This run uses the IHP SG13G2 PDK with a modified .lib file. The gates' delay, capacitance and power values were changed, so the results differ from those of the original IHP SG13G2. The other PDK files (.lef, .gds, wire RC) are unchanged.

<file path="config.mk">
export PLATFORM = ihp-sg13g2
export DESIGN_NAME = fpu_seq_ctrl
export DESIGN_NICKNAME = d
export VERILOG_FILES = /design/src/rtl/fpu_seq_ctrl_pkg.sv /design/src/rtl/fpu_timeout_ctr.sv /design/src/rtl/fpu_seq_ctrl.sv
export SDC_FILE = /design/constraint.sdc
export NUM_CORES = 1
export LEC_CHECK = 0
export ABC_CLOCK_PERIOD_IN_PS = 1100
export BUFFER_PORTS_ARGS = -buffer_cell sg13g2_buf_2
export CORE_MARGIN = 22
export CORE_UTILIZATION = 35
export CTS_CLUSTER_DIAMETER = 60
export DETAILED_ROUTE_END_ITERATION = 8
export GPL_TIMING_DRIVEN = 0
export LIB_FILES = /design/modified/sg13g2_stdcell_typ_1p20V_25C.lib
export SETUP_SLACK_MARGIN = 0.3
export SLEW_MARGIN = 30
export SYNTH_ARGS = -nofsm -noshare
export SYNTH_HDL_FRONTEND = slang
export SYNTH_SLANG_ARGS = --single-unit
</file>
<file path="constraint.sdc">
create_clock -name clk -period 1.1 [get_ports clk]
set_clock_uncertainty 0.1 [all_clocks]
set_input_delay 0.11 -clock clk [delete_from_list [all_inputs] [get_ports clk]]
set_output_delay 0.11 -clock clk [all_outputs]
set_load 0.005 [all_outputs]
</file>
<file path="src/rtl/fpu_seq_ctrl_pkg.sv">
// Shared definitions for the M-stage FPU sequencer: FSM states, opcodes,
// canonical NaN and exception-flag bit positions.
package fpu_seq_ctrl_pkg;

  typedef enum logic [2:0] {
    S_IDLE  = 3'd0,
    S_ISSUE = 3'd1,
    S_WAIT  = 3'd2,
    S_DONE  = 3'd3,
    S_ABORT = 3'd4
  } fpu_state_e;

  typedef enum logic [2:0] {
    FOP_ADD  = 3'd0,
    FOP_SUB  = 3'd1,
    FOP_MUL  = 3'd2,
    FOP_DIV  = 3'd3,
    FOP_SQRT = 3'd4,
    FOP_MIN  = 3'd5,
    FOP_MAX  = 3'd6,
    FOP_CMP  = 3'd7
  } fpu_op_e;

  typedef enum logic [2:0] {
    FLAG_NX = 3'd0,
    FLAG_UF = 3'd1,
    FLAG_OF = 3'd2,
    FLAG_DZ = 3'd3,
    FLAG_NV = 3'd4
  } fflag_pos_e;

  localparam logic [31:0] CANON_NAN     = 32'h7FC0_0000;
  localparam logic [4:0]  TIMEOUT_FLAGS = 5'b00001 << FLAG_NV;

  typedef struct packed {
    logic [31:0] a;
    logic [31:0] b;
    logic [4:0]  rd;
  } fpu_req_t;

endpackage

</file>
<file path="src/rtl/fpu_timeout_ctr.sv">
// Saturating wait-cycle counter; term flags the last allowed WAIT cycle.
module fpu_timeout_ctr #(
  parameter int TIMEOUT_CYCLES = 64
) (
  input  logic clk,
  input  logic reset_n,
  input  logic clr,
  input  logic en,
  output logic term
);

  localparam int CW = $clog2(TIMEOUT_CYCLES) + 1;
  localparam logic [CW-1:0] TERM_VAL = CW'(TIMEOUT_CYCLES - 1);

  logic [CW-1:0] cnt;

  always_ff @(posedge clk or negedge reset_n) begin
    if (!reset_n)                  cnt <= '0;
    else if (clr)                  cnt <= '0;
    else if (en && (cnt != '1))    cnt <= cnt + 1'b1;
  end

  assign term = (cnt == TERM_VAL);

endmodule

</file>
<file path="src/rtl/fpu_seq_ctrl.sv">
// M-stage multi-cycle FPU sequencer: latches an op, launches the core, stalls
// until done/timeout, and hands result + rd to W; drains the core on flush.
module fpu_seq_ctrl
  import fpu_seq_ctrl_pkg::*;
#(
  parameter int TIMEOUT_CYCLES = 64,
  parameter int OPW            = 3
) (
  input  logic            clk,
  input  logic            reset_n,
  input  logic            FPUStartM,
  input  logic [OPW-1:0]  FPUOpM,
  input  logic [31:0]     SrcAM,
  input  logic [31:0]     SrcBM,
  input  logic [4:0]      RdM,
  input  logic            FPUFlushM,
  output logic            fpu_start,
  output logic [OPW-1:0]  fpu_op,
  output logic [31:0]     fpu_a,
  output logic [31:0]     fpu_b,
  input  logic            fpu_done,
  input  logic [31:0]     fpu_result,
  input  logic [4:0]      fpu_flags,
  output logic            StallFPU,
  output logic            FPUWriteW,
  output logic [31:0]     FPUResultW,
  output logic [4:0]      FPURdW,
  output logic [4:0]      FFlags,
  input  logic            FFlagsClr,
  output logic            FPUTimeout
);

  fpu_state_e state, nxt;
  fpu_req_t   req;
  logic [4:0] cap_flags;
  logic       latch, capture, to_hit, ctr_clr, ctr_en, term;

  fpu_timeout_ctr #(.TIMEOUT_CYCLES(TIMEOUT_CYCLES)) u_ctr (
    .clk     (clk),
    .reset_n (reset_n),
    .clr     (ctr_clr),
    .en      (ctr_en),
    .term    (term)
  );

  always_ff @(posedge clk or negedge reset_n) begin
    if (!reset_n) state <= S_IDLE;
    else          state <= nxt;
  end

  always_comb begin
    nxt       = state;
    fpu_start = 1'b0;
    StallFPU  = 1'b0;
    FPUWriteW = 1'b0;
    ctr_clr   = 1'b0;
    ctr_en    = 1'b0;
    latch     = 1'b0;
    capture   = 1'b0;
    to_hit    = 1'b0;
    unique case (state)
      S_IDLE: begin
        if (FPUStartM && !FPUFlushM) begin
          latch    = 1'b1;
          StallFPU = 1'b1;
          nxt      = S_ISSUE;
        end
      end
      S_ISSUE: begin
        fpu_start = 1'b1;
        ctr_clr   = 1'b1;
        StallFPU  = 1'b1;
        nxt       = FPUFlushM ? S_ABORT : S_WAIT;
      end
      S_WAIT: begin
        StallFPU = 1'b1;
        ctr_en   = 1'b1;
        // A flush that lands on the core's last cycle has nothing left to drain.
        if (FPUFlushM) begin
          nxt = (fpu_done || term) ? S_IDLE : S_ABORT;
        end else if (fpu_done) begin
          capture = 1'b1;
          nxt     = S_DONE;
        end else if (term) begin
          capture = 1'b1;
          to_hit  = 1'b1;
          nxt     = S_DONE;
        end
      end
      S_DONE: begin
        FPUWriteW = 1'b1;
        nxt       = S_IDLE;
      end
      S_ABORT: begin
        StallFPU = FPUStartM;
        ctr_en   = 1'b1;
        if (fpu_done || term) nxt = S_IDLE;
      end
      default: nxt = S_IDLE;
    endcase
  end

  always_ff @(posedge clk or negedge reset_n) begin
    if (!reset_n) begin
      fpu_op     <= '0;
      req        <= '0;
      FPUResultW <= '0;
      FPURdW     <= '0;
      cap_flags  <= '0;
      FFlags     <= '0;
      FPUTimeout <= 1'b0;
    end else begin
      if (latch) begin
        fpu_op <= FPUOpM;
        req    <= '{a: SrcAM, b: SrcBM, rd: RdM};
      end
      if (capture) begin
        FPUResultW <= to_hit ? CANON_NAN : fpu_result;
        FPURdW     <= req.rd;
        cap_flags  <= to_hit ? TIMEOUT_FLAGS : fpu_flags;
      end
      if (to_hit) FPUTimeout <= 1'b1;
      // Clear first so a clear in the DONE cycle leaves exactly the new flags.
      FFlags <= (FFlagsClr ? 5'b0 : FFlags) | ((state == S_DONE) ? cap_flags : 5'b0);
    end
  end

  assign fpu_a = req.a;
  assign fpu_b = req.b;

endmodule

</file>
<file path="ihp-sg13g2_excerpts/config.mk">
# Some lines of ihp-sg13g2/config.mk
# A value set with ?= is a default, which the design's own settings replace.
export DONT_USE_CELLS += \
sg13g2_lgcp_1 \
sg13g2_sighold \
sg13g2_slgcp_1 \
sg13g2_dfrbp_2
export MIN_ROUTING_LAYER    ?= Metal2
export MAX_ROUTING_LAYER    ?= Metal5
</file>
<file path="ihp-sg13g2_excerpts/tech.lef">
# Some lines of ihp-sg13g2/lef/sg13g2_tech.lef
LAYER Metal1
  TYPE ROUTING ;
  DIRECTION HORIZONTAL ;
  PITCH 0.42 ;
  WIDTH 0.16 ;
END Metal1
LAYER Metal2
  TYPE ROUTING ;
  DIRECTION VERTICAL ;
  PITCH 0.48 ;
  WIDTH 0.20 ;
END Metal2
LAYER Metal3
  TYPE ROUTING ;
  DIRECTION HORIZONTAL ;
  PITCH 0.42 ;
  WIDTH 0.20 ;
END Metal3
LAYER Metal4
  TYPE ROUTING ;
  DIRECTION VERTICAL ;
  PITCH 0.48 ;
  WIDTH 0.20 ;
END Metal4
LAYER Metal5
  TYPE ROUTING ;
  DIRECTION HORIZONTAL ;
  PITCH 0.42 ;
  WIDTH 0.20 ;
END Metal5
# Some lines of ihp-sg13g2/lef/sg13g2_stdcell.lef
SITE CoreSite
  CLASS CORE ;
  SIZE 0.48 BY 3.78 ;
END CoreSite
</file>
<file path="ihp-sg13g2_excerpts/setRC.tcl">
# Some lines of ihp-sg13g2/setRC.tcl
# Resistance in kohm and capacitance in pF, per um of wire. Final timing uses extracted values instead.
set_layer_rc -layer Metal2 -resistance 2.53519E-03 -capacitance 1.69121E-04
set_layer_rc -layer Metal3 -resistance 1.54329E-03 -capacitance 1.82832E-04
set_layer_rc -layer Metal4 -resistance 6.31424E-04 -capacitance 1.66454E-04
set_layer_rc -layer Metal5 -resistance 6.84051E-04 -capacitance 8.57431E-05
set_wire_rc -signal -resistance 2.07259E-03 -capacitance 1.73072E-04
set_wire_rc -clock -resistance 2.48603E-03 -capacitance 1.44812E-04
</file>
<file path="ihp-sg13g2_excerpts/modified/cells.lib">
/* modified .lib: these are not the original PDK's values */
/* Excerpt of the modified library that the flow read. It holds, for a selection of cell families,
   the type with the most instances after synthesis of run 1. Some cells of the worst setup path
   after synthesis of run 1 are included. Some of that path's arcs have their delay table, with only
   the index points near the path's slews and loads. Of an arc's conditions, only those that set its
   delay on the path are kept. The other tables are samples, cut to their first index points. Other
   cells, attributes and tables are omitted. */
/* /design/modified/sg13g2_stdcell_typ_1p20V_25C.lib (modified) */
library (sg13g2_stdcell_typ_1p20V_25C) {
  delay_model : table_lookup;
  capacitive_load_unit (1,pf);
  leakage_power_unit : "1pW";
  time_unit : "1ns";
  voltage_unit : "1V";
  input_threshold_pct_fall : 50;
  input_threshold_pct_rise : 50;
  nom_voltage : 1.2;
  output_threshold_pct_fall : 50;
  output_threshold_pct_rise : 50;
  slew_lower_threshold_pct_fall : 20;
  slew_lower_threshold_pct_rise : 20;
  slew_upper_threshold_pct_fall : 80;
  slew_upper_threshold_pct_rise : 80;
  power_lut_template (POWER_7x7ds1) {
    variable_1 : input_transition_time;
    variable_2 : total_output_net_capacitance;
  }
  lu_table_template (TIMING_DELAY_7x7ds1) {
    variable_1 : input_net_transition;
    variable_2 : total_output_net_capacitance;
  }
  power_lut_template (passive_POWER_7x1ds1) {
    variable_1 : input_transition_time;
  }
  cell (sg13g2_a21oi_2) {
    area : 14.5152;
    pin (Y) {
      direction : "output";
      function : "!((A1*A2)+B1)";
      timing () {
        related_pin : "A2";
        timing_sense : negative_unate;
        timing_type : combinational;
        cell_rise (TIMING_DELAY_7x7ds1) {
          index_1 ("0.0186, 0.0966, 0.174");
          index_2 ("0.001, 0.0468");
          values ( \
            "0.0474257, 0.172722", \
            "0.0730502, 0.203536", \
            "0.0879176, 0.229423" \
          );
        }
      }
    }
    pin (A1) {
      direction : "input";
      capacitance : 0.00395287;
      rise_capacitance : 0.00391551;
      fall_capacitance : 0.00399021;
    }
    pin (A2) {
      direction : "input";
      capacitance : 0.00413459;
      rise_capacitance : 0.00419652;
      fall_capacitance : 0.00407266;
    }
    pin (B1) {
      direction : "input";
      capacitance : 0.00383527;
      rise_capacitance : 0.00393152;
      fall_capacitance : 0.00373902;
    }
  }
  cell (sg13g2_a22oi_1) {
    area : 10.8486;
    cell_leakage_power : 305.503;
    pin (Y) {
      direction : "output";
      function : "!((A1*A2)+(B1*B2))";
    }
    pin (A1) {
      direction : "input";
      capacitance : 0.00211045;
      rise_capacitance : 0.00209479;
      fall_capacitance : 0.00212612;
    }
    pin (A2) {
      direction : "input";
      capacitance : 0.00210507;
      rise_capacitance : 0.00214;
      fall_capacitance : 0.00207014;
    }
    pin (B1) {
      direction : "input";
      capacitance : 0.00206575;
      rise_capacitance : 0.00215903;
      fall_capacitance : 0.00197248;
    }
    pin (B2) {
      direction : "input";
      capacitance : 0.00205047;
      rise_capacitance : 0.00209358;
      fall_capacitance : 0.00200736;
    }
  }
  cell (sg13g2_and4_1) {
    area : 14.5152;
    cell_leakage_power : 294.703;
    pin (X) {
      direction : "output";
      function : "(A*B*C*D)";
      timing () {
        related_pin : "A";
        timing_sense : positive_unate;
        timing_type : combinational;
        cell_rise (TIMING_DELAY_7x7ds1) {
          index_1 ("0.0186, 0.0966, 0.174");
          index_2 ("0.001, 0.0234");
          values ( \
            "0.143367, 0.247779", \
            "0.181264, 0.28654", \
            "0.212216, 0.318648" \
          );
        }
      }
    }
    pin (A) {
      direction : "input";
      capacitance : 0.00227498;
      rise_capacitance : 0.00226214;
      fall_capacitance : 0.00228781;
    }
    pin (B) {
      direction : "input";
      capacitance : 0.00239596;
      rise_capacitance : 0.00242905;
      fall_capacitance : 0.00236286;
    }
    pin (C) {
      direction : "input";
      capacitance : 0.00239154;
      rise_capacitance : 0.00243357;
      fall_capacitance : 0.00234951;
    }
    pin (D) {
      direction : "input";
      capacitance : 0.00239918;
      rise_capacitance : 0.00245028;
      fall_capacitance : 0.00234808;
    }
  }
  cell (sg13g2_buf_1) {
    area : 7.2576;
    cell_leakage_power : 207.396;
    pin (X) {
      direction : "output";
      function : "A";
      internal_power () {
        related_pin : "A";
        rise_power (POWER_7x7ds1) {
          index_1 ("0.0186, 0.0966");
          index_2 ("0.001, 0.0234");
          values ( \
            "0.00565728, 0.00606318", \
            "0.00538862, 0.00572132" \
          );
        }
      }
    }
    pin (A) {
      direction : "input";
      capacitance : 0.00176544;
      rise_capacitance : 0.00178833;
      fall_capacitance : 0.00174256;
    }
  }
  cell (sg13g2_buf_2) {
    area : 9.072;
    pin (X) {
      direction : "output";
      function : "A";
      timing () {
        related_pin : "A";
        timing_sense : positive_unate;
        timing_type : combinational;
        cell_rise (TIMING_DELAY_7x7ds1) {
          index_1 ("0.0186, 0.0966, 0.174");
          index_2 ("0.001, 0.0468");
          values ( \
            "0.0392478, 0.0883414", \
            "0.0654559, 0.115306", \
            "0.0824131, 0.1333" \
          );
        }
      }
    }
    pin (A) {
      direction : "input";
      capacitance : 0.00204302;
      rise_capacitance : 0.00207714;
      fall_capacitance : 0.00200891;
    }
  }
  cell (sg13g2_dfrbpq_1) {
    area : 48.9888;
    cell_leakage_power : 1015.93;
    pin (Q) {
      direction : "output";
      function : "IQ";
      timing () {
        related_pin : "CLK";
        timing_sense : non_unate;
        timing_type : rising_edge;
        cell_rise (TIMING_DELAY_7x7ds1) {
          index_1 ("0.0186, 0.0966");
          index_2 ("0.001, 0.0234, 0.039");
          values ( \
            "0.159438, 0.225987, 0.270169", \
            "0.197761, 0.264896, 0.309197" \
          );
        }
      }
    }
    pin (CLK) {
      direction : "input";
      capacitance : 0.00238192;
      rise_capacitance : 0.00255364;
      fall_capacitance : 0.00218159;
      internal_power () {
        rise_power (passive_POWER_7x1ds1) {
          index_1 ("0.0186, 0.0966");
          values ( \
            "0.0161283, 0.0155643" \
          );
        }
      }
    }
    pin (D) {
      direction : "input";
      capacitance : 0.00122087;
      rise_capacitance : 0.0012122;
      fall_capacitance : 0.00122956;
    }
    pin (RESET_B) {
      direction : "input";
      capacitance : 0.00437453;
      rise_capacitance : 0.00438307;
      fall_capacitance : 0.00436741;
    }
    ff (IQ,IQN) {
      clear : "RESET_B'";
      clocked_on : "CLK";
      next_state : "D";
    }
  }
  cell (sg13g2_inv_1) {
    area : 5.4432;
    cell_leakage_power : 123.486;
    pin (Y) {
      direction : "output";
      function : "!(A)";
      timing () {
        related_pin : "A";
        timing_sense : negative_unate;
        timing_type : combinational;
        cell_rise (TIMING_DELAY_7x7ds1) {
          index_1 ("0.0186, 0.0966");
          index_2 ("0.001, 0.0234");
          values ( \
            "0.0201534, 0.083199", \
            "0.0390367, 0.124831" \
          );
        }
      }
    }
    pin (A) {
      direction : "input";
      capacitance : 0.00263805;
      rise_capacitance : 0.00268566;
      fall_capacitance : 0.00259045;
    }
  }
  cell (sg13g2_mux2_1) {
    area : 18.144;
    cell_leakage_power : 514.849;
    pin (X) {
      direction : "output";
      function : "(!S*A0)+(S*A1)";
      timing () {
        related_pin : "S";
        timing_sense : negative_unate;
        timing_type : combinational;
        when : "(A0 * !A1)";
        cell_fall (TIMING_DELAY_7x7ds1) {
          index_1 ("0.0186, 0.0966, 0.174");
          index_2 ("0.001, 0.0234");
          values ( \
            "0.098411, 0.145326", \
            "0.122114, 0.168978", \
            "0.137219, 0.183999" \
          );
        }
      }
      internal_power () {
        related_pin : "S";
        rise_power (POWER_7x7ds1) {
          index_1 ("0.0186, 0.0966");
          index_2 ("0.001, 0.0234, 0.039");
          values ( \
            "0.00816909, 0.00851163, 0.00853638", \
            "0.00808689, 0.00841206, 0.00846462" \
          );
        }
      }
    }
    pin (A0) {
      direction : "input";
      capacitance : 0.00211322;
      rise_capacitance : 0.00214549;
      fall_capacitance : 0.00208094;
    }
    pin (A1) {
      direction : "input";
      capacitance : 0.0021923;
      rise_capacitance : 0.00222444;
      fall_capacitance : 0.00216016;
    }
    pin (S) {
      direction : "input";
      capacitance : 0.00383824;
      rise_capacitance : 0.00387341;
      fall_capacitance : 0.00380306;
    }
  }
  cell (sg13g2_nand2_1) {
    area : 7.2576;
    cell_leakage_power : 119.431;
    pin (Y) {
      direction : "output";
      function : "!(A*B)";
    }
    pin (A) {
      direction : "input";
      capacitance : 0.00259734;
      rise_capacitance : 0.00263488;
      fall_capacitance : 0.0025598;
    }
    pin (B) {
      direction : "input";
      capacitance : 0.00268031;
      rise_capacitance : 0.00278643;
      fall_capacitance : 0.00257418;
    }
  }
  cell (sg13g2_nand3_1) {
    area : 9.072;
    pin (Y) {
      direction : "output";
      function : "!(A*B*C)";
      timing () {
        related_pin : "B";
        timing_sense : negative_unate;
        timing_type : combinational;
        cell_fall (TIMING_DELAY_7x7ds1) {
          index_1 ("0.0186, 0.0966, 0.174");
          index_2 ("0.001, 0.0234, 0.039");
          values ( \
            "0.0383867, 0.135823, 0.202784", \
            "0.0570966, 0.160607, 0.227905", \
            "0.0694346, 0.18332, 0.251793" \
          );
        }
      }
    }
    pin (A) {
      direction : "input";
      capacitance : 0.00259179;
      rise_capacitance : 0.00262417;
      fall_capacitance : 0.00255942;
    }
    pin (B) {
      direction : "input";
      capacitance : 0.00270854;
      rise_capacitance : 0.00280342;
      fall_capacitance : 0.00261366;
    }
    pin (C) {
      direction : "input";
      capacitance : 0.00268125;
      rise_capacitance : 0.00279023;
      fall_capacitance : 0.00257228;
    }
  }
  cell (sg13g2_nor2_1) {
    area : 7.2576;
    cell_leakage_power : 189.895;
    pin (Y) {
      direction : "output";
      function : "!(A+B)";
      timing () {
        related_pin : "A";
        timing_sense : negative_unate;
        timing_type : combinational;
        cell_rise (TIMING_DELAY_7x7ds1) {
          index_1 ("0.0186, 0.0966");
          index_2 ("0.001, 0.0234, 0.039");
          values ( \
            "0.0369142, 0.152167, 0.231172", \
            "0.0577373, 0.179555, 0.258826" \
          );
        }
      }
    }
    pin (A) {
      direction : "input";
      capacitance : 0.00264539;
      rise_capacitance : 0.0026206;
      fall_capacitance : 0.00267019;
    }
    pin (B) {
      direction : "input";
      capacitance : 0.00253958;
      rise_capacitance : 0.00260371;
      fall_capacitance : 0.00247545;
    }
  }
  cell (sg13g2_o21ai_1) {
    area : 9.072;
    cell_leakage_power : 286.206;
    pin (Y) {
      direction : "output";
      function : "!((A1+A2)*B1)";
      timing () {
        related_pin : "A1";
        timing_sense : negative_unate;
        timing_type : combinational;
        cell_rise (TIMING_DELAY_7x7ds1) {
          index_1 ("0.0186, 0.0966");
          index_2 ("0.001, 0.0234, 0.039");
          values ( \
            "0.0588205, 0.196792, 0.291266", \
            "0.0839065, 0.225308, 0.320031" \
          );
        }
      }
    }
    pin (A1) {
      direction : "input";
      capacitance : 0.0030344;
      rise_capacitance : 0.00311776;
      fall_capacitance : 0.00295103;
    }
    pin (A2) {
      direction : "input";
      capacitance : 0.00300654;
      rise_capacitance : 0.00317479;
      fall_capacitance : 0.00283829;
    }
    pin (B1) {
      direction : "input";
      capacitance : 0.00288867;
      rise_capacitance : 0.00296966;
      fall_capacitance : 0.00280768;
    }
  }
  cell (sg13g2_or4_1) {
    area : 14.5152;
    cell_leakage_power : 163.824;
    pin (X) {
      direction : "output";
      function : "(A+B+C+D)";
      timing () {
        related_pin : "C";
        timing_sense : positive_unate;
        timing_type : combinational;
        cell_fall (TIMING_DELAY_7x7ds1) {
          index_1 ("0.0186, 0.0966, 0.174");
          index_2 ("0.001, 0.0234, 0.039");
          values ( \
            "0.169563, 0.257935, 0.300565", \
            "0.195702, 0.284726, 0.327183", \
            "0.217496, 0.30739, 0.3499" \
          );
        }
      }
    }
    pin (A) {
      direction : "input";
      capacitance : 0.00230319;
      rise_capacitance : 0.00231491;
      fall_capacitance : 0.00229147;
    }
    pin (B) {
      direction : "input";
      capacitance : 0.00222246;
      rise_capacitance : 0.0022537;
      fall_capacitance : 0.00219123;
    }
    pin (C) {
      direction : "input";
      capacitance : 0.00219331;
      rise_capacitance : 0.00223868;
      fall_capacitance : 0.00214794;
    }
    pin (D) {
      direction : "input";
      capacitance : 0.00212024;
      rise_capacitance : 0.00221305;
      fall_capacitance : 0.00202743;
    }
  }
  cell (sg13g2_xnor2_1) {
    area : 14.5152;
    cell_leakage_power : 259.04;
    pin (Y) {
      direction : "output";
      function : "!(A^B)";
      timing () {
        related_pin : "A";
        timing_sense : non_unate;
        timing_type : combinational;
        cell_rise (TIMING_DELAY_7x7ds1) {
          index_1 ("0.0186, 0.0966");
          index_2 ("0.001, 0.0234");
          values ( \
            "0.0620116, 0.212513", \
            "0.0934091, 0.249185" \
          );
        }
      }
    }
    pin (A) {
      direction : "input";
      capacitance : 0.00410391;
      rise_capacitance : 0.00412814;
      fall_capacitance : 0.00407968;
    }
    pin (B) {
      direction : "input";
      capacitance : 0.00371447;
      rise_capacitance : 0.00373002;
      fall_capacitance : 0.00369892;
    }
  }
}
</file>
Results with the modified .lib:
# Yosys cells after proc, flatten, opt, wreduce, memory -nomap -nowiden

Cells that the tools add are included.

Add/sub/neg operators: 1
Equality and inequality tests: 9
Muxes and demuxes: 27
Bitwise gates (word level): 1
Reduce and logical (&&, ||, !) cells: 9

Operators by type and width:

| operator                                       | number |
|---|---|
| 2-to-1 mux 32 bit                              | 1 |
| 2-to-1 mux 3 bit                               | 7 |
| 2-to-1 mux 5 bit                               | 3 |
| 2-to-1 mux 7 bit                               | 2 |
| 2-to-1 mux 1 bit                               | 12 |
| one-hot mux 3 bit (4 select lines)             | 1 |
| adder 7 x 1 -> 7 bit (second input constant)   | 1 |
| == test 7 x 6 -> 1 bit (second input constant) | 1 |
| != test 7 bit (second input constant)          | 1 |
| == test 3 x 2 -> 1 bit (second input constant) | 2 |
| bitwise OR 5 bit                               | 1 |
| != test 2 bit (second input constant)          | 2 |
| != test 4 bit (second input constant)          | 1 |
| OR reduction 2 bit                             | 2 |
| == test 3 x 1 -> 1 bit (second input constant) | 1 |
| == test 3 bit (second input constant)          | 1 |
| zero test 3 bit                                | 1 |
| one-hot mux 1 bit (3 select lines)             | 1 |
| AND reduction 3 bit                            | 1 |
| logical AND 1 bit                              | 2 |
| nonzero test 2 bit                             | 1 |
| zero test 1 bit                                | 1 |
| logical OR 1 bit                               | 1 |

Register bits after elaboration: 130
Input port bits: 115
Output and inout port bits: 113
Logic and storage cells: 58

# Longest topological paths before layout

Gate-level depths: netlist of run 1.

Depth after elaboration: 6
Mapped depth: 7

# Hierarchy

A second synthesis of run 1 with hierarchy kept.

Cells, all modules: 482
Area, all modules: 10,192.9 um2

Modules (own cells, without submodules):

| module          | times used | cells an instance | area each (um2) | sequential area each (um2) |
|---|---|---|---|---|
| fpu_seq_ctrl    | 1          | 442               | 9,527.0         | 6,025.6 |
| fpu_timeout_ctr | 1          | 40                | 665.9           | 342.9 |

# Least setup slack after synthesis of run 1

OpenSTA, ideal clock, no wires.

Path kind: register -> register
Start: register u_ctr.cnt[0]
End: register FPURdW[1]
Library setup time: 0.121 ns
Arrival time: 0.835 ns
Path slack: 0.045 ns
Stages on the path, launching flop included: 6
Buffers on the path: 1
Clock period less this slack: 1.055 ns
Cells stage by stage: dfrbpq_1 > nand3_1 > or4_1 > a21oi_2 > buf_2 > mux2_1

Longest elaborated chain between the ends: 5

Ends and longest elaborated chain:

| element                  | line                  | RTL |
|---|---|---|
| start: declaration       | fpu_timeout_ctr.sv:15 | `logic [CW-1:0] cnt;` |
| start signal: assignment | fpu_timeout_ctr.sv:20 | `else if (en && (cnt != '1)) cnt <= cnt + 1'b1;` |
| == test 7 x 6 -> 1 bit   | fpu_timeout_ctr.sv:23 | `assign term = (cnt == TERM_VAL);` |
| 2-to-1 mux 1 bit         | fpu_seq_ctrl.sv:84    | `end else if (term) begin` |
| 2-to-1 mux 1 bit         | fpu_seq_ctrl.sv:81    | `end else if (fpu_done) begin` |
| 2-to-1 mux 1 bit         | fpu_seq_ctrl.sv:79    | `if (FPUFlushM) begin` |
| 2-to-1 mux 1 bit         | fpu_seq_ctrl.sv:61    | `unique case (state)` |
| end signal: assignment   | fpu_seq_ctrl.sv:119   | `FPURdW <= req.rd;` |
| end: declaration         | fpu_seq_ctrl.sv:27    | `output logic [4:0] FPURdW,` |

No other way between the ends.
A chain may end at the register's enable or synchronous reset.

# Worst setup path after layout of run 1

Start: register u_ctr.cnt[2]
End: register FPUResultW[30]

Longest elaborated chain between the ends: 6
Elaborated cells on any way between the ends: 9
Classes of those cells: eq/ne (1); mux (8)

Ends and longest elaborated chain:

| element                    | line                  | RTL |
|---|---|---|
| == test 7 x 6 -> 1 bit (*) | fpu_timeout_ctr.sv:23 |  |
| 2-to-1 mux 1 bit (*)       | fpu_seq_ctrl.sv:84    |  |
| 2-to-1 mux 1 bit           | fpu_seq_ctrl.sv:81    |  |
| 2-to-1 mux 1 bit           | fpu_seq_ctrl.sv:79    |  |
| 2-to-1 mux 1 bit           | fpu_seq_ctrl.sv:61    |  |
| 2-to-1 mux 32 bit          | fpu_seq_ctrl.sv:118   | `FPUResultW <= to_hit ? CANON_NAN : fpu_result;` |
| end signal: assignment     | fpu_seq_ctrl.sv:118   |  |
| end: declaration           | fpu_seq_ctrl.sv:26    | `output logic [31:0] FPUResultW,` |

Every way passes the cells marked *; elsewhere a longest branch is shown, timed or not.

# Cells and area after synthesis of run 1, for the excerpt's cell types

Instances and area:

| cell type                     | number | area (um2) |
|---|---|---|
| dfrbpq_1                      | 130    | 6,368.5 |
| buf_1                         | 82     | 595.1 |
| mux2_1                        | 77     | 1,397.1 |
| inv_1                         | 62     | 337.5 |
| nand2_1                       | 36     | 261.3 |
| o21ai_1                       | 34     | 308.4 |
| a22oi_1                       | 17     | 184.4 |
| nand3_1                       | 9      | 81.6 |
| nor2_1                        | 9      | 65.3 |
| buf_2                         | 3      | 27.2 |
| and4_1                        | 2      | 29.0 |
| xnor2_1                       | 2      | 29.0 |
| a21oi_2                       | 1      | 14.5 |
| or4_1                         | 1      | 14.5 |
| types not in the excerpt (11) | 37     | 375.6 |
| total                         | 502    | 10,089.2 |

# Slew, load and delay along the worst setup path after synthesis of run 1

OpenSTA, ideal clock, no wires.

Path kind: register -> register
Launch clock arrival: 0.0000 ns

Arc by arc:

| cell type | arc    | edge in and out | input transition (ns) | fanout | output load (pF) | arc delay (ns) | arrival at the output (ns) |
|---|---|---|---|---|---|---|---|
| dfrbpq_1  | CLK->Q | rise->rise      | 0.0000                | 8      | 0.0191           | 0.2040         | 0.2040 |
| nand3_1   | B->Y   | rise->fall      | 0.0884                | 3      | 0.0074           | 0.0845         | 0.2885 |
| or4_1     | C->X   | fall->fall      | 0.0658                | 5      | 0.0137           | 0.2357         | 0.5242 |
| a21oi_2   | A2->Y  | fall->rise      | 0.0778                | 5      | 0.0140           | 0.1035         | 0.6277 |
| buf_2     | A->X   | rise->rise      | 0.0835                | 10     | 0.0338           | 0.0967         | 0.7244 |
| mux2_1    | S->X   | rise->fall      | 0.0560                | 1      | 0.0012           | 0.1102         | 0.8347 |

Arrival time: 0.8347 ns
Required time: 0.8793 ns
Path slack: 0.0447 ns

Results with the modified .lib:
==> results by group, run 1 <==
Finish
  • Final net count: 1129
  • N_diodes: 0
  • Non-Filler Instances: between 1000 and 1500
  • Fraction of layout cells with a size suffix above 1: 0.375
  • Post-Route Utilization: 0.655
  • Area growth, synth to finish: 82.9%

Clock tree
  • Clock sinks: 130
  • CTS H-tree lvls: 5
  • Clock buffer depth: 3
  • Root Buffer: buf_8
  • CTS Buf Count: slightly below 50
  • Worst-Skew Late Latency: ~0.22 ns
  • TritonCTS clock tree: done
  • Clock Pin Slew Worst Setup and Hold Paths: 0.02 ns

Status
  • Failing checks: max-fanout violations
  • Status: complete, but fails checks

Synth
  • Area contributors post-synth: dfrbpq_1 63%, mux2_1 14%, buf_1 5.9%
  • Most frequent cell after synthesis: dfrbpq_1
  • FF+latch count, synth: between 100 and 150
  • Synth cell types: 25
  • Post-Syn Area: slightly above 0.01 mm2
  • Area fraction of the dominant cell type after synthesis: 0.631
  • Commonest cells post-synth: 130 x dfrbpq_1, 82 x buf_1, 77 x mux2_1, 62 x inv_1, 36 x nand2_1
  • Avg Cell Area, Syn: 20.1 um2
  • Ys flop type: dfrbpq_1
  • Post-synth top area cell: dfrbpq_1
  • Syn nets: 617
  • Seq/Total Area, Yosys: 0.631
  • Synth Instances: roughly 500
  • Syn. warnings: 1

Critical path
  • CP cell instances: nand3_1 -> or4_1 -> buf_2 -> a21o_1 -> buf_2 -> buf_2 -> buf_1 -> a22oi_1
  • Data arrival time of the worst path: around 1.1 ns
  • Slowest-stage cell, CP: or4_1
  • CP most frequent cell: buf_2
  • RR Startpoint: u_ctr.cnt[2]
  • Crit-path max FO: 3
  • Critical path class: register to register
  • Setup crit start kind: register
  • Critical path required time: roughly 1.1 ns
  • R2R Setup Slk: about 0.016 ns
  • R2R depth: 8
  • Crit. End Element: register
  • Worst path max stage delay: around 0.22 ns
  • FF-to-FF End: FPUResultW[30]

GRT
  • Largest net degree at the start of global routing: 17
  • Total track usage: 0.0847
  • First-pass GRT wire length: approximately 43000 um
  • Vias in the first global route: roughly 5600
  • Initial antenna violation count: 0
  • Gr ovfl total: 0

Timing
  • Tmin final: ~1.1 ns
  • Max Freq: approximately 920 MHz
  • Max-fanout violation count: 1
  • Slew HR: 0.895
  • Final worst-path cycle share: 0.986
  • Final setup viols: 0
  • Worst hold margin: 0.0236 ns
  • Unrepaired setup endpoints after global routing: true
  • Hold Fails Final Rpt: 0
  • Worst-margin pin slew: around 0.26 ns
  • PnR worst setup slack: 0.0156 ns
  • Max-slew violations: 0

Floorplan
  • Num ports: about 230
  • Die area: 0.0457 mm2
  • Std cell rows: 44
  • DIE WIDTH: 214 um
  • Core area: around 0.028 mm2
  • Chip height: between 200 and 250 um
  • Initial Util: 0.358
  • # Taps: 0

Place
  • Dpl cells: approximately 770
  • Port Buffers: between 200 and 250
  • Dpl hpwl: between 15000 and 20000 um
  • Setup WS pre-CTS: -0.308 ns
  • Routability cong.: ~0.58

Detailed routing
  • Wirelength per Cell: 30.6 um
  • Post-route ant nets: 0
  • DRT Wirelength: about 31000 um
  • Initial drt markers: roughly 240
  • Via count: 5457
  • DRC: 0
  • Vias/cell: approximately 5.4
  • Drt pass-1 iters: 5

Pwr
  • Final Power: ~26 mW
  • Power density cells: around 1400 mW/mm2
  • Max IR drop VDD: 0.0209 V
  • Leakage: about 1300 nW

Min path
  • Worst Hold Path Cells: 3
  • Hold Startpoint: fpu_done
  • WHS Endpoint: state[0]
  • Worst hold path class: input pin to register

Flow run
  • Max cap viols: 0
==> cell families (layout without fill, tap and decap cells) <==
logic type | after synthesis | after routing | share of synthesized area
buf+inv | 147 | 662 | 0.0951
flops | 130 | 130 | 0.631
simple gates | 79 | 79 | 0.0667
xor+xnor | 2 | 2 | 0.00288
mux | 77 | 77 | 0.138
compound gates | 67 | 67 | 0.0656
==> area by class of cell <==
class	instances	area, um2
timing repair buffer	461	6190
multi-input combinational	225	2830
clock buffer	52	1530
buffer	85	1160
sequential	130	6380
clock inverter	2	10.9
inverter	62	357
fill	1202	9730
==> stage by stage <==
step | cell area, um2 | setup TNS [ns]
after floorplan | 10100 | 0
after global placement | 12200 | -57.09
after detailed placement | 12500 | -23.64
after CTS | 17700 | 0
after global routing | 18500 | -0.422
final | 18500 | 0
==> registers in the layout (all words and copies together) (netlist names) <==
register	flops
FFlags	5
FPURdW	5
FPUResultW	32
FPUTimeout	1
cap_flags	5
fpu_a	32
fpu_b	32
fpu_op	3
req	5
state	3
u_ctr.cnt	7
==> where the power goes <==
group / internal, mW / switching [mW]
Sequential: 13.6 / 0.596
Clock: 4.28 / 1.55
Combinational: 3.80 / 2.13
Total: 21.7 / 4.27
==> critical path: cells and delay by family (launching register included) <==
family | cells | cell delay [ns]
simple gates | 2 | 0.30
buf+inv | 4 | 0.22
flops | 1 | 0.19
compound gates | 2 | 0.14
==> worst max path at each step <==
stage | start | endpoint | slack, ns | depth (start not counted)
finish | u_ctr.cnt[2] | FPUResultW[30] | 0.02 | 8
detailed placement | u_ctr.cnt[2] | FPURdW[3] | -0.31 | 6
global placement | reset_n | fpu_b[20] | -0.45 | 1
global route | state[1] | state[1] | -0.04 | 13
floorplan | u_ctr.cnt[5] | FPURdW[1] | 0.13 | 5
CTS | u_ctr.cnt[1] | FPUResultW[25] | 0.05 | 7
==> cells in the final DEF (no fill, tap or decap), types with 2 or more instances in the layout <==
cell type | netlist | layout
a21o_1 | 2 | 2
a21oi_1 | 11 | 9
a21oi_2 | 1 | 3
a221oi_1 | 2 | 2
a22oi_1 | 17 | 17
and4_1 | 2 | 2
buf_1 | 82 | 131
buf_16 | 0 | 56
buf_2 | 3 | 241
buf_8 | 0 | 58
dfrbpq_1 | 130 | 123
dfrbpq_2 | 0 | 7
dlygate4sd3_1 | 0 | 111
inv_1 | 62 | 61
mux2_1 | 77 | 77
nand2_1 | 36 | 34
nand2_2 | 0 | 2
nand3_1 | 9 | 9
nand4_1 | 2 | 2
nor2_1 | 9 | 3
nor2_2 | 0 | 6
nor2b_1 | 3 | 2
nor3_1 | 7 | 7
nor4_1 | 6 | 4
nor4_2 | 0 | 2
o21ai_1 | 34 | 34
xnor2_1 | 2 | 2
==> layer usage <==
layer   wire [um]  GRT usage
Metal3      13300      0.130
Metal4        976   0.000882
Metal2      16900      0.217
Metal5         14          0
==> repair_timing <==
action | CTS | global route
endpoints found under the setup margin | 133 | 133
pin swaps | 30 | 24
gates resized for setup | 158 | 51
hold buffers | 111 | 0
endpoints found under the hold margin | 110 | 0
setup buffers | 48 | 32
No activity file was read; power rests on OpenSTA's default activity.
==> run 2, diff against run 1 <==
Settings changed: ABC_CLOCK_PERIOD_IN_PS 1100 to 1200.
Clock period 1.1 ns to 1.2 ns, I/O delays scaled along.
Results with the modified .lib:
==> run 2 against run 1 <==
The run still ends with max-fanout violations unresolved. Clock power shrank 8.9%. Sequential power down 8%. Final cell count is 0.88% lower. Routed wire length down 1.3%. Sequential share of layout area is 0.84 points higher. Critical path type unchanged.
==> results by group, run 2 (synthesized netlist as in run 1, its figures left out) <==
Status
  • Status: complete, but fails checks
  • Failing checks: max-fanout violations

Finish
  • Most common cell after layout, fill and taps aside: buf_2
  • Non-Filler Instances: 1008
  • Cell area after layout: approximately 0.018 mm2
  • Fraction of layout cells with a size suffix above 1: 0.380
  • Most frequent cells in the layout: 245 x buf_2, 127 x buf_1, 123 x dfrbpq_1
  • Filler Cell Count: between 1000 and 1500
  • N_diodes: 0
  • Area growth, synth to finish: 78.5%
  • Final net count: between 1000 and 1500
  • Post-Route Utilization: 0.639

Floorplan
  • Chip height: about 210 um
  • DIE WIDTH: approximately 210 um
  • Die area: 0.0457 mm2
  • Std cell rows: 44
  • Core area: between 0.02 and 0.03 mm2
  • Num ports: 228
  • Initial Util: 0.358
  • # Taps: 0

Detailed routing
  • DRT Metal2 WL: 16400 um
  • Via count: between 5000 and 6000
  • DRC: 0
  • Post-route ant nets: 0
  • WL Metal4: ~1000 um
  • Initial drt markers: between 200 and 300
  • Vias/cell: 5.33
  • Metal3 WL: around 13000 um
  • Drt pass-1 iters: 4
  • Wirelength per Cell: just over 30 um
  • DRT Wirelength: around 31000 um

Timing
  • Slew HR: 0.934
  • Hold Fails Final Rpt: 0
  • Unrepaired setup endpoints after global routing: true
  • Max Freq: about 900 MHz
  • Worst hold margin: approximately 0.024 ns
  • Tmin final: 1.08 ns
  • Final setup viols: 0
  • Sum Neg Setup Slack: 0 ns
  • Worst-margin pin slew: around 0.16 ns
  • Final worst-path cycle share: 0.901
  • Max-fanout violation count: 1
  • Max-slew violations: 0

Critical path
  • CP startpoint: u_ctr.cnt[2]
  • Crit. End Element: register
  • Critical path required time: 1.18 ns
  • Crit-path max FO: 3
  • Data arrival time of the worst path: 1.06 ns
  • Critical path class: register to register
  • RR Startpoint: u_ctr.cnt[2]
  • Setup crit start kind: register

Clock tree
  • CTS Buf Count: 49
  • Worst-Skew Late Latency: 0.22 ns
  • Clock sinks: 130
  • CTS H-tree lvls: 5
  • Clock buffer depth: 3
  • TritonCTS clock tree: done
  • Root Buffer: buf_8
  • Clock Pin Slew Worst Setup and Hold Paths: ~0.02 ns

GRT
  • Initial antenna violation count: 0
  • Gr ovfl total: 0
  • Total track usage: 0.0841
  • First-pass GRT wire length: roughly 42000 um
  • Vias in the first global route: around 5600
  • Largest net degree at the start of global routing: 17

Place
  • Routability cong.: slightly below 0.6
  • Port Buffers: around 230
  • DP Area: 0.0125 mm2
  • Dpl cells: between 700 and 800
  • Dpl hpwl: 19700 um

Min path
  • Hold Startpoint: FFlagsClr
  • Worst hold path class: input pin to register

Pwr
  • Power density cells: ~1300 mW/mm2
  • Max IR drop VDD: just under 0.02 V
  • Leakage: between 1000 and 1500 nW

Flow run
  • Max cap viols: 0
run 2: changes by cell type in the layout (fill, tap and decap cells not counted), moves of 2 or more:
cell     previous run  this run
buf_8              58        60
nor3_1              7         4
nand2_1            34        32
buf_1             131       127
buf_16             56        44
nor3_2              0         3
nand2_2             2         4
buf_2             241       245
run 2: final timing paths:
path                                endpoint  slack, ns  cells past startpoint
worst max-delay path            u_ctr.cnt[4]       0.12                     12
worst min-delay path               FFlags[4]       0.02                      4
worst max register to register  u_ctr.cnt[4]       0.12                     12
worst min register to register     fpu_a[28]       0.18                      1
max in group asynchronous          fpu_b[13]       0.45                      5
min in group asynchronous          FPURdW[1]       0.15                      3
run 2: repair_timing:
| action | in CTS | in global routing |
|---|---|---|
| endpoints found under the setup margin | 132 | 129 |
| gates cloned | 0 | 0 |
| resized for setup | 115 | 85 |
| endpoints found under the hold margin | 110 | 0 |
| setup buffers | 48 | 25 |
| pin swaps | 27 | 25 |
| hold buffers | 111 | 0 |
run 2: cell type report:
class / count / area [um2] / share of cell area
clock inverter: 2 / 10.9 / 0.000604
inverter: 62 / 357 / 0.0198
multi-input combinational: 225 / 2870 / 0.159
clock buffer: 50 / 1510 / 0.0839
timing repair buffer: 454 / 5760 / 0.320
sequential: 130 / 6380 / 0.354
buffer: 85 / 1130 / 0.0626
run 2: where the power goes:
group	switching, mW	internal (mW)
clock network	1.40	3.90
registers	0.548	12.5
logic	1.90	3.19
run 2: routing by layer:
layer	up-vias	part of all wire	track usage
Metal5	-	0.00036	0
Metal4	4	0.034	0.000490
Metal3	153	0.43	0.134
Metal2	2483	0.53	0.211
Metal1	2733	-	-
run 2: stage by stage:
step | power [mW] | setup WS, ns
floorplan | 14.7 | 0.224
CTS | 22.8 | 0.156
global placement | 16.7 | -0.364
global route | 24.2 | 0.0639
finish | 23.4 | 0.119
detailed placement | 16.8 | -0.217
run 2: critical path: stages, from the launching register on:
cell and delay (ns):
dfrbpq_2 0.18, nand3_1 0.08, buf_1 0.06, buf_1 0.04
buf_1 0.04, buf_2 0.04, buf_2 0.05, buf_2 0.05
nor2_2 0.06, buf_1 0.06, buf_2 0.05, buf_1 0.05
a221oi_1 0.07
==> run 3, diff against run 2 <==
Settings changed: CORE_MARGIN 22 to not set, CORE_UTILIZATION 35 to 50, CTS_CLUSTER_SIZE set to 7, PLACE_DENSITY set to 0.82.
Results with the modified .lib:
==> run 3 against run 2 <==
The run ends with max-fanout violations, negative setup slack unresolved. Sequential power hardly changed. Largest cell class unchanged. Sequential share of layout area is 0.19 points higher. Via count is 23% higher. Critical path depth is 5 lower. Clock-buffer cell count is 2 higher. Critical path type unchanged. Die area is 31% lower.
==> results by group, run 3 (synthesized netlist as in run 1, its figures left out) <==
Status
  • Status: complete, but fails checks
  • Failing checks: max-fanout violations, negative setup slack

Detailed routing
  • DRT Wirelength: a little over 40000 um
  • Via count: roughly 6600
  • DRT Metal2 WL: 20800 um
  • Post-route ant nets: 0
  • DRC: 0
  • Vias/cell: between 6 and 7
  • Initial drt markers: around 630
  • Metal3 WL: 15200 um
  • Drt pass-1 iters: 5
  • Wirelength per Cell: approximately 40 um
  • WL Metal4: approximately 4200 um

Floorplan
  • Num ports: between 200 and 250
  • DIE WIDTH: 177 um
  • Chip height: between 150 and 200 um
  • Die area: around 0.031 mm2
  • # Taps: 0
  • Std cell rows: 37
  • Core area: about 0.020 mm2
  • Initial Util: 0.509

Place
  • Routability cong.: 0.572
  • Dpl hpwl: ~19000 um
  • Setup WS pre-CTS: -0.144 ns
  • Port Buffers: between 200 and 250

Finish
  • N_diodes: 0
  • Most common cell after layout, fill and taps aside: buf_2
  • Area growth, synth to finish: 77.6%
  • Most frequent cells in the layout: 241 x buf_2, 146 x buf_1, 123 x dfrbpq_1
  • Post-Route Utilization: 0.905
  • Fraction of layout cells with a size suffix above 1: 0.360
  • Final net count: 1127

GRT
  • Grt Metal4 use: 0.0123
  • First-pass GRT wire length: approximately 50000 um
  • Vias in the first global route: between 5000 and 6000
  • Initial antenna violation count: 0
  • Total track usage: 0.147
  • Metal3 Use GR: 0.204
  • Largest net degree at the start of global routing: 17
  • Grt Metal2 use: 0.396
  • GR peak layer: Metal2
  • Gr ovfl total: 0

Pwr
  • Switching share of power: 0.198
  • Switch Pwr: between 4 and 5 mW
  • Int Pwr: approximately 20 mW
  • Sequential Power Share: 0.543
  • Leakage: between 600 and 700 nW
  • Max IR drop VDD: around 0.017 V
  • Clock network power share: 0.227
  • Power density cells: 1370 mW/mm2
  • Power share of the combinational group: 0.230

Timing
  • Max Freq: between 800 and 900 MHz
  • Max-fanout violation count: 1
  • Max-slew violations: 0
  • Tmin final: 1.20 ns
  • PnR worst setup slack: -0.000615 ns
  • Slew HR: 0.893
  • Sum Neg Setup Slack: -0.000615 ns
  • Worst-margin pin slew: around 0.27 ns
  • Unrepaired setup endpoints after global routing: true
  • Hold Fails Final Rpt: 0
  • Final setup viols: 1
  • Final worst-path cycle share: 1.00

Clock tree
  • Worst-Skew Late Latency: 0.22 ns
  • CTS H-tree lvls: 5
  • Root Buffer: buf_8
  • Clock buffer depth: 3
  • CTS Buf Count: between 40 and 50
  • Clock Pin Slew Worst Setup and Hold Paths: 0.02 ns
  • Clock sinks: 130
  • TritonCTS clock tree: done

Critical path
  • Crit. End Element: register
  • Critical path class: register to register
  • Crit-path max FO: 7
  • Critical path required time: 1.17 ns
  • Setup crit start kind: register
  • Data arrival time of the worst path: 1.17 ns

Flow run
  • Max cap viols: 0

Min path
  • Worst hold path class: input pin to register
[run 3: cell type report]
cell class | instances | area, um2
Clock inverter | 2 | 10.9
Sequential cell | 130 | 6380
Timing Repair Buffer | 459 | 5740
Buffer | 85 | 1070
Multi-Input combinational cell | 225 | 2840
Fill cell | 389 | 1890
Inverter | 62 | 354
Clock buffer | 52 | 1530
[run 3: layer usage]
metal	vias up	part of all wire
Metal1	2745	-
Metal2	3339	0.52
Metal3	531	0.38
Metal4	5	0.10
Metal5	-	0.00084
[run 3: worst paths after layout]
| kind | from | end | slack [ns] | cells past startpoint |
|---|---|---|---|---|
| setup / recovery | u_ctr.cnt[5] | FPUResultW[25] | -0.0006 | 7 |
| hold / removal | fpu_done | FPUTimeout | 0.03 | 3 |
| setup reg to reg | u_ctr.cnt[5] | FPUResultW[25] | -0.0006 | 7 |
| hold reg to reg | fpu_b[11] | fpu_b[11] | 0.18 | 1 |
| max in group asynchronous | reset_n | FPUResultW[1] | 0.45 | 5 |
| min in group asynchronous | reset_n | req[3] | 0.06 | 2 |
[run 3: through the flow]
stage | std cells | instance area, um2 | hold WS (ns) | power (mW)
after CTS | 967 | 17100 | 0.0162 | 23.1
after detailed placement | 773 | 12500 | 0.147 | 16.8
final | 1015 | 17900 | 0.0298 | 24.5
after floorplan | 502 | 10100 | 0.0765 | 14.7
after global routing | 1015 | 17900 | 0.0210 | 25.1
after global placement | 729 | 12200 | 0.142 | 16.6
[run 3: power by group through the flow]
stage                     clock network (mW)  logic [mW]  registers [mW]
after floorplan                            0        1.81            12.9
after global placement                     0        3.59            13.0
after detailed placement                   0        3.76            13.1
after CTS                               5.35        4.65            13.1
after global routing                    5.73        5.96            13.4
final                                   5.56        5.64            13.3
[run 3: repair_timing]
action | 4_1_cts | 5_1_grt
setup buffers | 28 | 48
pin swaps | 18 | 33
hold endpoints to repair | 111 | 0
resized for setup | 117 | 52
setup endpoints to repair | 132 | 130
hold buffers | 112 | 0
[run 3: worst max-delay path, cell delays in order, from the launching register on]
cell and delay [ns]:
dfrbpq_2 0.21, inv_2 0.07, or4_1 0.28, buf_2 0.09, a21o_1 0.10, buf_2 0.06
buf_8 0.05, a22oi_1 0.09
